`src/rtl/seq_detect_ctrl.sv`:
```
// Word-fed programmable serial pattern detector: words are serialized MSB-first
// into a bit history, matched against a runtime pattern, counted, and raise a threshold irq.
module seq_detect_ctrl #(
  parameter int WORD_W  = 8,
  parameter int PAT_MAX = 8,
  parameter int CNT_W   = 8
) (
  input  logic               clk,
  input  logic               reset,
  input  logic               enable,
  input  logic               cfg_we,
  input  logic [PAT_MAX-1:0] cfg_pattern,
  input  logic [3:0]         cfg_len,
  input  logic [CNT_W-1:0]   cfg_thresh,
  input  logic               clr_count,
  input  logic               in_valid,
  input  logic [WORD_W-1:0]  in_data,
  output logic               in_ready,
  output logic               busy,
  output logic               detected,
  output logic [CNT_W-1:0]   match_count,
  output logic               irq
);

  localparam int BC_W   = (WORD_W > 1) ? $clog2(WORD_W) : 1;
  localparam int FILL_W = $clog2(PAT_MAX + 1);

  typedef enum logic {IDLE, SHIFT} state_t;

  state_t             state, state_next;
  logic [BC_W-1:0]    bitcnt, bitcnt_next;
  logic [WORD_W-1:0]  word_q, word_next;
  logic [PAT_MAX-1:0] hist, hist_next;
  logic [PAT_MAX-1:0] pattern, len_mask;
  logic [FILL_W-1:0]  fill, fill_next;
  logic [FILL_W-1:0]  len, len_clamped;
  logic [CNT_W-1:0]   thresh, count_next;
  logic               handshake, last_bit, cur_bit, cfg_load, match;

  assign busy      = (state == SHIFT);
  assign last_bit  = (bitcnt == BC_W'(WORD_W - 1));
  // Ready is gated by reset so nothing is offered while the block is held in reset.
  assign in_ready  = reset & enable & ((state == IDLE) | ((state == SHIFT) & last_bit));
  assign handshake = in_valid & in_ready;
  assign cfg_load  = cfg_we & ~busy;
  assign cur_bit   = word_q[BC_W'(WORD_W - 1) - bitcnt];

  always_comb begin
    len_clamped = FILL_W'(cfg_len);
    if (cfg_len == 4'd0)
      len_clamped = FILL_W'(1);
    else if (int'(cfg_len) > PAT_MAX)
      len_clamped = FILL_W'(PAT_MAX);
  end

  always_comb begin
    len_mask = '0;
    for (int i = 0; i < PAT_MAX; i++)
      len_mask[i] = (i < int'(len));
  end

  // Next-state logic; a cfg load only happens in IDLE so its history clear never races a shift.
  always_comb begin
    state_next  = state;
    bitcnt_next = bitcnt;
    word_next   = word_q;
    hist_next   = hist;
    fill_next   = fill;
    match       = 1'b0;
    case (state)
      IDLE: begin
        if (handshake) begin
          state_next  = SHIFT;
          bitcnt_next = '0;
          word_next   = in_data;
        end
      end
      SHIFT: begin
        hist_next = {hist[PAT_MAX-2:0], cur_bit};
        if (fill != FILL_W'(PAT_MAX))
          fill_next = fill + FILL_W'(1);
        match = (fill_next >= len) && (((hist_next ^ pattern) & len_mask) == '0);
        if (last_bit) begin
          if (handshake) begin
            bitcnt_next = '0;
            word_next   = in_data;
          end else begin
            state_next = IDLE;
          end
        end else begin
          bitcnt_next = bitcnt + BC_W'(1);
        end
      end
      default: state_next = IDLE;
    endcase
    if (cfg_load) begin
      hist_next = '0;
      fill_next = '0;
    end
  end

  always_comb begin
    count_next = match_count;
    if (match && (match_count != '1))
      count_next = match_count + CNT_W'(1);
  end

  always_ff @(posedge clk or negedge reset) begin
    if (!reset) begin
      state  <= IDLE;
      bitcnt <= '0;
      word_q <= '0;
      hist   <= '0;
      fill   <= '0;
    end else begin
      state  <= state_next;
      bitcnt <= bitcnt_next;
      word_q <= word_next;
      hist   <= hist_next;
      fill   <= fill_next;
    end
  end

  always_ff @(posedge clk or negedge reset) begin
    if (!reset) begin
      pattern <= '0;
      len     <= FILL_W'(1);
      thresh  <= '0;
    end else if (cfg_load) begin
      pattern <= cfg_pattern;
      len     <= len_clamped;
      thresh  <= cfg_thresh;
    end
  end

  // Count and irq move with the detected pulse; clr_count wins and drops that cycle's match.
  always_ff @(posedge clk or negedge reset) begin
    if (!reset) begin
      detected    <= 1'b0;
      match_count <= '0;
      irq         <= 1'b0;
    end else begin
      detected <= match;
      if (clr_count) begin
        match_count <= '0;
        irq         <= 1'b0;
      end else begin
        match_count <= count_next;
        if ((thresh != '0) && (count_next >= thresh))
          irq <= 1'b1;
      end
    end
  end

endmodule

```
`config.mk`:
```
export PLATFORM = asap7
export DESIGN_NAME = seq_detect_ctrl
export DESIGN_NICKNAME = d
export VERILOG_FILES = /design/src/rtl/seq_detect_ctrl.sv
export SDC_FILE = /design/constraint.sdc
export NUM_CORES = 1
export LEC_CHECK = 0
export BUFFER_PORTS_ARGS = -buffer_cell BUFx2_ASAP7_75t_R
export CAP_MARGIN = 20
export CORE_MARGIN = 1.2
export CORE_UTILIZATION = 34
export CORNER = TC
export CTS_CLUSTER_DIAMETER = 20
export DETAILED_ROUTE_END_ITERATION = 8
export PLACE_DENSITY_LB_ADDON = 0.3
export SETUP_SLACK_MARGIN = 50.0
export SYNTH_ARGS = -nofsm -noshare
export SYNTH_HDL_FRONTEND = slang
export SYNTH_SLANG_ARGS = --single-unit
```
`constraint.sdc`:
```
# times in ps, capacitances in fF
create_clock -name clk -period 1330 [get_ports clk]
set_input_delay 266 -clock clk [delete_from_list [all_inputs] [get_ports clk]]
set_output_delay 266 -clock clk [all_outputs]
set_load 2 [all_outputs]
```
## Word-level counts from Yosys, hierarchy flattened

Cells that the tools add are included.

- Input bits: 34
- Register bits after elaboration: 53
- Output and inout bits: 12
- Logic and storage cells: 72

- $lt $le $gt $ge: 12
- Bitwise operators: 9
- Reductions and logical operators: 8
- Muxes and demuxes: 24
- $add $sub $neg: 4
- Equality and inequality tests: 4

Operators by type and width:

| operator | number |
|---|---|
| $mux 8 | 4 |
| $mux 4 | 6 |
| $lt 3x4->1 const A | 4 |
| $pmux 8 s2 | 1 |
| $mux 7 | 2 |
| $add 8x1->8 const B | 1 |
| $and 8x8->8 | 1 |
| $ge 8x8->1 | 1 |
| $logic_not 8->1 | 1 |
| $lt 1x4->1 const A | 2 |
| $lt 2x4->1 const A | 2 |
| $ne 8x8->1 const B | 1 |
| $reduce_bool 8->1 | 1 |
| $xor 8x8->8 | 1 |
| $mux 1 | 6 |
| $mux 3 | 2 |
| $pmux 3 s2 | 1 |
| $and 1x1->1 | 5 |
| $add 4x1->4 const B | 1 |
| $ge 4x4->1 | 1 |
| $gt 4x4->1 const B | 1 |
| $logic_not 4->1 | 1 |
| $lt 3x4->1 const B | 1 |
| $ne 4x4->1 const B | 1 |
| 10 further kinds | 13 |

## Depth between registers and ports, before layout

Gate-level depths: netlist (run 1).

- Depth in word-level cells: 14
- Mapped depth: 13
- Gate-level depth less buffers: 11

## Worst setup path after synthesis (run 1)

OpenSTA, ideal clock, no wires.

- Kind: input to output
- From: in enable
- To: out in_ready
- Data arrival time: 314.6 ps
- Path slack: 749.4 ps
- Buffers on the path: 1
- Stages on the path: 2
- Data required time: 1064.0 ps
- Cells stage by stage: AND3x1 > BUFx2

- Word-level cells in the longest chain between the ends: 2

RTL lines:

| what | line | source |
|---|---|---|
| start, declared | 10 | `input logic enable,` |
| $and 1x1->1 (2 in series) | 43 | `assign in_ready = reset & enable & ((state == IDLE) \| ((state == SHIFT) & last_bit));` |
| end, declared | 18 | `output logic in_ready,` |

No other way between the ends.

## Worst setup path in the final report (run 1)

- From: in reset
- To: out in_ready

- Word-level cells in the longest chain between the ends: 2

RTL lines:

| what | line | source |
|---|---|---|
| start, declared | 9 | `input logic reset,` |
| $and 1x1->1 (2 in series) | 43 |  |

No other way between the ends.

==> results of run 1 <==
## through the flow
step	utilization [%]	hold WS [ps]	cell area (um2)	instances
floorplan	-	59.05	48.81	377
global placement	40.44	60.16	53.25	492
detailed placement	40.44	61.12	53.25	492
CTS	40.97	58.73	53.95	499
global route	40.97	60.45	53.95	499
finish	40.97	57.50	53.95	499
## power by group through the flow
stage          clock (uW)  sequential, uW  combinational (uW)
2_1_floorplan           0            87.9                 111
3_3_place_gp            0            98.8                 109
3_5_place_dp            0            98.9                 110
4_1_cts              23.9            97.5                 110
5_1_grt              25.1            99.4                 116
6_report             23.1            97.3                 109
## cell families (layout without fill, tap and decap cells)
group           after synthesis  in the layout
flops                        53             53
simple gates                111            111
fa+ha+maj                     2              2
other cells                   1             53
buf+inv                      52             90
compound gates               92             92
xor+xnor                     14             14
## flip-flops by register name, summed over array words and instances, names as in the netlist
| register | count |
|---|---|
| bitcnt | 3 |
| busy | 1 |
| detected | 1 |
| fill | 4 |
| hist | 7 |
| irq | 1 |
| len | 4 |
| match_count | 8 |
| pattern | 8 |
| thresh | 8 |
| word_q | 8 |
## critical path, cell delays in order
cell	delay (ps)
BUFx2	14
BUFx3	69
AND3x1	64
BUFx2	31
## layout make-up
class	count	area (um2)	share of cell area, %
Clock buffer	5	0.5103	0.9459
Multi-Input combinational cell	219	23.36	43.30
Sequential cell	53	20.09	37.24
Inverter	37	1.662	3.081
Clock inverter	2	0.1895	0.3514
Tap cell	84	2.449	4.541
Tie cell	53	2.318	4.297
Timing Repair Buffer	46	3.368	6.243
## routing by layer
metal  routed length, um  vias to the layer above  GRT usage [%]
M7                     0                        -              0
M6                     0                        0              0
M5                    43                        0          2.443
M4                    56                       35          1.572
M3                   398                      120          10.16
M2                   359                     1750          12.34
M1                     -                     1236              -
## worst paths after layout
path                          from  cells after the start        end  slack, ps
max                          reset                      4   in_ready        615
min                        hist[3]                      1    hist[4]         57
max reg2reg                   busy                      8        irq        836
min reg2reg                hist[3]                      1    hist[4]         57
max in group asynchronous    reset                      2     len[0]       1006
min in group asynchronous    reset                      2  word_q[0]        239
## cells in the final DEF (no fill, tap or decap), drive strengths merged
cell type,n
DFFASRHQN,53
TIEHI,53
BUF,51
INV,39
NAND2,28
OA21,25
AO21,25
AND3,20
OR3,19
NOR2,15
OAI21,15
AND2,13
XNOR2,11
OA211,5
OR4,5
OR2,4
XOR2,3
AND4,3
AO211,3
AO32,3
AOI211,3
AOI21,2
MAJ,2
OA31,2
AO22,2
OA22,2
OR5,2
AO31,2
NOR3,1
AND5,1
AO221,1
AO33,1
AOI221,1
==> flow_summary.toml, run 1 <==
[detailed_routing]
detail_route.wl_per_cell_um = 1.719
vias = 3141
drt_pass1_iterations = 5
drt-vias-per-instance = 6.295
drcViolationCount = 0
drt_iter0_drc = 97
routed_wl_um = 858
ant_nets = 0

[yosys]
synth-simple-area-share_pct = 21.46
async_flop_share_pct = 100.0
synth.most_common_cell = "DFFASRHQNx1"
ys_types = 37
synth_comb_area_leader = "compound AO/OA/AOI/OAI gates"
yosys-top-cells-area = "DFFASRHQNx1 (43%), OA21x2 (5.5%), NAND2x1 (5.3%), AO21x1 (4.5%), AND3x1 (3.8%)"
yosysTopAreaCellShare_pct = 43.17
yosysWarnings = 1
synth_cells = 325
synthesis.area_um2 = 46.54
synthAdderAreaFrac_pct = 0.5639
synth-compound-area-share_pct = 23.31
ys_seq_area_share_pct = 43.17
ys_ff_latch = 53
syn_area_per_cell_um2 = 0.1432
yosys_most_used_dff = "DFFASRHQNx1"
synth_xor_area_share_pct = 4.856
synth_common_cells = "DFFASRHQNx1 (53), INVx1 (34), NAND2x1 (28), OA21x2 (25), AO21x1 (24)"
yosysTopAreaCell = "DFFASRHQNx1"

[global_route]
grt_pass1_wl_um = 1391
grt_pass1_vias = 3037
grtUsageTotal_pct = 5.395
gr-total-overflow = 0
grt_max_degree = 55

[sta]
rsz0062_at_grt = "false"
setup_slack_ps = 614.8
period_share_pct = 53.78
fmax_mhz = 1398
max_slew_margin_pct = 29.58
finalCriticalPeriod_ps = 715.2
drv_slew = 0
tightest_slew_ps = 225.3
hold_viol_final = 0
setup_viol = 0
clock_skew_ps = 3.455
finalSetupTns_ps = 0

[power]
intPower_uw = 139.2
power_frac_seq_pct = 42.3
combPwrFrac_pct = 47.6
power.switching_uw = 90.56
totalPowerFinal_uw = 229.8
swShare_pct = 39.40
p_clk_share_pct = 10.1
power.density_mw_per_mm2 = 4260
leakage_uw = 0.03495
ir_drop_v = 0.0008569

[die]
core.rowCount = 42
die_y_um = 14.10
dieArea_um2 = 198.8
ios = 46
start_util_pct = 35.35
die_w_um = 14.10
core_area_um2 = 131.7

[clocking]
clock-sinks = 53
htree_levels = 2
cts_tree = "built"
cts_root_buffer = "BUFx4"
cts_hold_buf = 0
cts_setup_buffers = 0
cts_made_buffers = 5
cts_buffer_depth = 2
clk_pin_slew_ps = 29
insertion_delay_ps = 59
ctsResizeCount = 0

[place]
port-buffer-count = 45
place_ws_ps = 608.8
gp_congestion = 0.5376
dp_hpwl_um = 642.2

[worst_setup_path]
crit_type = "input port to output pin"
critPathLaunchType = "input port"
cp.required_ps = 1064
worstPathMaxFanout = 54
critPathArrivalTime_ps = 449
crit_path_end_kind = "output pin"

[layout]
syn2layout_area_growth_pct = 15.92
antennaDiodeCount = 0
fillers = 686
drive_gt1_share_pct = 31.08
finalNetCount = 449

[hold_path]
min_path_type = "flop to flop"

[run_status]
status = "finished clean"

[run]
drv_cap = 0
(Power assumes the default switching activity.)
==> run 2, diff against run 1 <==
==> constraint.sdc (replaced) <==
# times in ps, capacitances in fF
create_clock -name clk -period 589 [get_ports clk]
set_input_delay 117.8 -clock clk [delete_from_list [all_inputs] [get_ports clk]]
set_output_delay 117.8 -clock clk [all_outputs]
set_load 2 [all_outputs]
==> run 2 against run 1 <==
  * Via count is 2.6% higher
  * Power rose by 130%
  * Wire length is 4.4% higher
  * Combinational power is 140% higher
  * Count of clock-buffer cells in the layout rose by 2
  * Sequential power rose by 120%
  * Hold slack got worse by 0.28 ps
  * Global-route usage is 0.35 points higher
  * Sequential share of layout area down 0.15 points
  * Clock skew up 0.29 ps
  * Die area did not move
  * Critical path depth increased by 6
  * Largest power group unchanged
  * Highest routed layer unchanged
==> flow_summary.toml, run 2 (synthesized netlist as in run 1, its figures left out) <==
[sta]
period_share_pct = 83.33
max_slew_margin_pct = 33.27
setup_viol = 0
finalSetupTns_ps = 0
rsz0062_at_grt = "false"
fmax_mhz = 2037
finalCriticalPeriod_ps = 490.8
hold_viol_final = 0
tightest_slew_ps = 213.5
clock_skew_ps = 3.747
drv_slew = 0

[worst_setup_path]
critPathLaunchType = "flop"
crit_type = "flop to flop"
cp.required_ps = 631
crit_path_end_kind = "flop"
rr_worst_depth = 10
cp-endpoint = "irq"
worstPathMaxFanout = 12
r2r_slack_ps = 98
critPathArrivalTime_ps = 533
regToRegEndpoint = "irq"
r2r_start = "bitcnt[0]"
startpoint = "bitcnt[0]"

[detailed_routing]
m2Wirelength_um = 365
ant_nets = 0
detail_route.wl_per_cell_um = 1.788
wl_m4_um = 77
wl_m3_um = 408
routed_wl_um = 896
drt-vias-per-instance = 6.435
drcViolationCount = 0
vias = 3224
drt_iter0_drc = 57
drt_pass1_iterations = 4

[die]
start_util_pct = 35.35
ios = 46
dieArea_um2 = 198.8
die_y_um = 14.10
core.rowCount = 42
die_w_um = 14.10
core_area_um2 = 131.7

[clocking]
clock-sinks = 53
cts_buffer_depth = 2
cts_made_buffers = 5
ctsResizeCount = 0
cts_root_buffer = "BUFx4"
cts_setup_buffers = 0
insertion_delay_ps = 60
cts_tree = "built"
htree_levels = 2
clk_pin_slew_ps = 28
cts_hold_buf = 0

[global_route]
grt_max_degree = 54
grt_pass1_vias = 2986
gr-total-overflow = 0
grtUsageTotal_pct = 5.748
grt_pass1_wl_um = 1456

[place]
port-buffer-count = 45
dp.cells = 493
gp_congestion = 0.5733
dp_hpwl_um = 668.4
place_area_um2 = 53.33

[power]
totalPowerFinal_uw = 527.0
swShare_pct = 39.05
ir_drop_v = 0.002107
leakage_uw = 0.03521
power.density_mw_per_mm2 = 9729
power_frac_seq_pct = 40.3
intPower_uw = 321.1
power.switching_uw = 205.8
combPwrFrac_pct = 48.8
p_clk_share_pct = 10.8

[layout]
antennaDiodeCount = 0
drive_gt1_share_pct = 31.41
final_cells = 501
finalNetCount = 450
final_cell_area_um2 = 54.16
syn2layout_area_growth_pct = 16.39
final_cell_mix = "DFFASRHQNx1 (53), TIEHIx1 (53), BUFx2 (46)"

[run_status]
status = "finished clean"

[hold_path]
min_path_type = "flop to flop"

[run]
drv_cap = 0
==> run 2: changes by cell type in the layout (fill, tap and decap cells not counted), sizes merged <==
cell,delta
BUF,+3
INV,-1
==> run 2: power groups by stage <==
stage          Sequential, uW  Clock [uW]  Combinational, uW
6_report                  213        57.0                257
5_1_grt                   216        62.0                272
4_1_cts                   212        58.7                259
3_5_place_dp              215           0                258
3_3_place_gp              215           0                256
2_1_floorplan             199           0                250
==> run 2: worst max-delay path, stage by stage (launching register included) <==
cell and delay (ps):
DFFASRHQNx1 106, NAND2x1 16, OA211x2 39, AO21x1 31
OA21x2 29, OR4x1 62, OR4x1 53, XNOR2x1 32
AO32x1 39, OR5x1 48, AOI221x1 16
==> run 2: worst min-delay path by stage <==
| stage | to | slack [ps] | start | cells after the start |
|---|---|---|---|---|
| 2_1_floorplan | hist[6] | 59 | hist[5] | 1 |
| 3_3_place_gp | hist[6] | 60 | hist[5] | 1 |
| 3_5_place_dp | hist[5] | 61 | hist[4] | 1 |
| 4_1_cts | hist[4] | 58 | hist[3] | 1 |
| 5_1_grt | hist[4] | 59 | hist[3] | 1 |
| 6_report | hist[4] | 57 | hist[3] | 1 |
==> run 2: routing by layer <==
metal	up-vias	part of all wire, %	global-route usage (%)
M3	170	46	10.37
M6	0	0	0
M2	1779	41	13.68
M1	1239	-	-
M4	36	8.6	1.955
M5	0	5.0	2.316
M7	-	0	0
==> run 2: per-stage QoR <==
step / setup WS [ps] / hold slack, ps / utilization [%]
final: 98.18 / 57.22 / 41.14
after global routing: 87.10 / 59.26 / 41.14
after CTS: 102.3 / 58.43 / 41.14
after detailed placement: 101.3 / 61.05 / 40.51
after global placement: 110.2 / 60.45 / 40.51
after floorplan: 132.7 / 59.05 / -
==> run 2: layout make-up <==
type | instances | area (um2)
Clock buffer | 7 | 0.7582
Tie cell | 53 | 2.318
Fill cell | 682 | 77.49
Sequential cell | 53 | 20.09
Inverter | 37 | 1.662
Tap cell | 84 | 2.449
Timing Repair Buffer | 47 | 3.455
Multi-Input combinational cell | 219 | 23.36
Clock inverter | 1 | 0.07290
==> run 3, diff against run 2 <==
--- a/config.mk
+++ b/config.mk
@@ -5,6 +5,7 @@
 export SDC_FILE = /design/constraint.sdc
 export NUM_CORES = 1
 export LEC_CHECK = 0
+export ABC_AREA = 1
 export BUFFER_PORTS_ARGS = -buffer_cell BUFx2_ASAP7_75t_R
 export CAP_MARGIN = 20
 export CORE_MARGIN = 1.2
==> constraint.sdc (replaced) <==
# times in ps, capacitances in fF
create_clock -name clk -period 410 [get_ports clk]
set_input_delay 82 -clock clk [delete_from_list [all_inputs] [get_ports clk]]
set_output_delay 82 -clock clk [all_outputs]
set_load 2 [all_outputs]
==> run 3 against run 2 <==
  * Core utilization increased by 2.2 points
  * Register-to-register slack got worse by 91 ps
  * Power grew 83%
  * Non-clock buffer count grew 36
  * Final cell count increased by 19%
  * Die area grew 6.9%
  * Combinational power is 130% higher
  * Sequential share of layout area is 4.9 points lower
  * Fmax increased by 22%
  * Synthesized area grew 8.3%
  * Critical endpoint unchanged
  * Global-route usage is essentially flat
  * Count of clock-buffer cells in the layout is 2 lower
==> flow_summary.toml, run 3 <==
[clocking]
cts_tree = "built"
cts_root_buffer = "BUFx4"
insertion_delay_ps = 62
clock-sinks = 53
htree_levels = 2
cts_buffer_depth = 2
cts_made_buffers = 5
clk_pin_slew_ps = 33

[detailed_routing]
routed_wl_um = 963
detail_route.wl_per_cell_um = 1.621
vias = 3528
drt-vias-per-instance = 5.939
ant_nets = 0
drt_pass1_iterations = 4
drt_iter0_drc = 53
drcViolationCount = 0

[power]
intPower_uw = 521.5
leakage_uw = 0.04407
combPwrFrac_pct = 62.0
swShare_pct = 45.86
power.density_mw_per_mm2 = 15450
power_frac_seq_pct = 29.4
power.switching_uw = 441.8
p_clk_share_pct = 8.7
ir_drop_v = 0.003013

[yosys]
ys_seq_area_share_pct = 39.86
synthAdderAreaFrac_pct = 0.2603
ys_ff_latch = 53
yosys-top-cells-area = "DFFASRHQNx1 (40%), NOR2x1 (7.8%), AOI21x1 (6.0%), INVx1 (5.6%), OAI21x1 (5.6%)"
synth_common_cells = "INVx1 (65), DFFASRHQNx1 (53), NOR2x1 (45), AO21x1 (31), NAND2x1 (27)"
synth_comb_area_leader = "simple AND/OR/NAND/NOR gates"
yosysWarnings = 1
ys_types = 35
synthesis.area_um2 = 50.40
synth.most_common_cell = "INVx1"
yosys_most_used_dff = "DFFASRHQNx1"
async_flop_share_pct = 100.0
yosysTopAreaCellShare_pct = 39.86
syn_area_per_cell_um2 = 0.1337
synth_cells = 377
synth-compound-area-share_pct = 21.78
synth-simple-area-share_pct = 23.89
synth_xor_area_share_pct = 5.467
yosysTopAreaCell = "DFFASRHQNx1"

[layout]
antennaDiodeCount = 0
drive_gt1_share_pct = 29.05
finalNetCount = 539
final_core_util_pct = 43.38
fillers = 751
syn2layout_area_growth_pct = 23.69
final_common_cell = "INVx1"
final_cell_mix = "INVx1 (62), DFFASRHQNx1 (53), TIEHIx1 (53)"
final_cells = 594

[die]
ios = 46
start_util_pct = 35.08
core_area_um2 = 143.7
core.rowCount = 44
dieArea_um2 = 212.4
die_w_um = 14.58
die_y_um = 14.58

[global_route]
grt_pass1_vias = 3357
grtUsageTotal_pct = 5.772
grt_pass1_wl_um = 1581
gr-total-overflow = 0
grt_max_degree = 54

[place]
dp.cells = 571
dp_hpwl_um = 750.5
port-buffer-count = 45
gp_congestion = 0.5408
place_ws_ps = -2.251

[worst_setup_path]
crit_type = "flop to flop"
crit_path_end_kind = "flop"
rr_worst_depth = 16
critPathLaunchType = "flop"
worstPathMaxFanout = 6
cp.required_ps = 454
critPathArrivalTime_ps = 447

[sta]
fmax_mhz = 2480
rsz0062_at_grt = "true"
max_slew_margin_pct = 49.95
clock_skew_ps = 4.005
finalCriticalPeriod_ps = 403.3
drv_slew = 0
period_share_pct = 98.36
finalSetupTns_ps = 0
holdWs_ps = 35.18
hold_viol_final = 0
setup_slack_ps = 6.733
tightest_slew_ps = 160.2
setup_viol = 0

[run_status]
status = "finished clean"

[hold_path]
holdPathStages = 2
min_path_type = "input port to flop"

[run]
drv_cap = 0
-- run 3: changes by cell type in the layout (fill, tap and decap cells not counted), moves of 6 or more --
cell / before / now
BUFx3: 2 / 31
INVx1: 34 / 62
NOR2x1: 15 / 42
AOI21x1: 2 / 26
OA21x2: 25 / 3
OR3x1: 19 / 3
OAI21x1: 15 / 24
AO21x1: 24 / 31
BUFx6f: 0 / 7
NAND2x2: 0 / 7
NOR2x2: 0 / 7
XOR2x2: 3 / 10
AO22x1: 2 / 8
NAND3x1: 0 / 6
-- run 3: final timing paths --
check	to	slack, ps	from
max reg2reg	irq	7	fill[0]
min	word_q[3]	35	in_data[3]
min reg2reg	irq	58	irq
min in group asynchronous	hist[4]	65	reset
max	irq	7	fill[0]
max in group asynchronous	len[0]	276	reset
-- run 3: kinds of logic after synthesis --
logic type,Yosys count
AND/OR/NAND/NOR,121
AO/OA/AOI/OAI,100
buffers and inverters,84
flip-flops,53
XOR/XNOR,17
adder cells (fa/ha/maj),1
other,1
-- run 3: timing repair --
action                     CTS  global route
gates resized for setup      8             2
hold buffers                 0             0
setup endpoints to repair    1             2
setup buffers               12             3
pin swaps                   17             9
-- run 3: per-layer routing --
| metal | global-route usage, % | vias up | wire length [um] |
|---|---|---|---|
| M1 | - | 1397 | - |
| M2 | 13.20 | 1966 | 397 |
| M3 | 11.48 | 135 | 466 |
| M4 | 1.527 | 30 | 60 |
| M5 | 1.943 | 0 | 38 |
| M6 | 0 | 0 | 0 |
| M7 | 0 | - | 0 |
-- run 3: area by class of cell --
class                           count  area (um2)  area share [%]
Clock buffer                        5      0.5103          0.8185
Timing Repair Buffer               83       7.013           11.25
Tie cell                           53       2.318           3.718
Inverter                           70       3.193           5.122
Sequential cell                    53       20.09           32.23
Clock inverter                      3      0.3208          0.5145
Tap cell                           88       2.566           4.116
Multi-Input combinational cell    239       26.33           42.24
-- run 3: worst max-delay path: stages, from the launching register on --
cell         delay [ps]
DFFASRHQNx1          76
BUFx3                31
XOR2x2               37
NOR2x1               10
AO21x1               27
INVx1                14
OAI21x1              11
NOR2x1               21
NAND3x2              24
NOR2x1               21
NOR2x1               21
XOR2x1               29
NOR2x1               13
AOI21x1              12
OAI21x1              14
NAND2x1              11
AOI21x1              12
-- run 3: through the flow --
| stage | power, uW | instance area, um2 |
|---|---|---|
| 6_report | 963.3 | 62.34 |
| 5_1_grt | 1008 | 62.34 |
| 4_1_cts | 961.9 | 61.97 |
| 3_5_place_dp | 848.9 | 59.54 |
| 3_3_place_gp | 843.2 | 59.54 |
| 2_1_floorplan | 762.8 | 52.84 |
-- run 3: power by group through the flow --
stage / registers, uW / clock network, uW / logic, uW
after global placement: 288 / 0 / 556
final: 283 / 83.5 / 597
after global routing: 287 / 89.5 / 631
after floorplan: 283 / 0 / 479
after detailed placement: 288 / 0 / 561
after CTS: 283 / 85.2 / 594
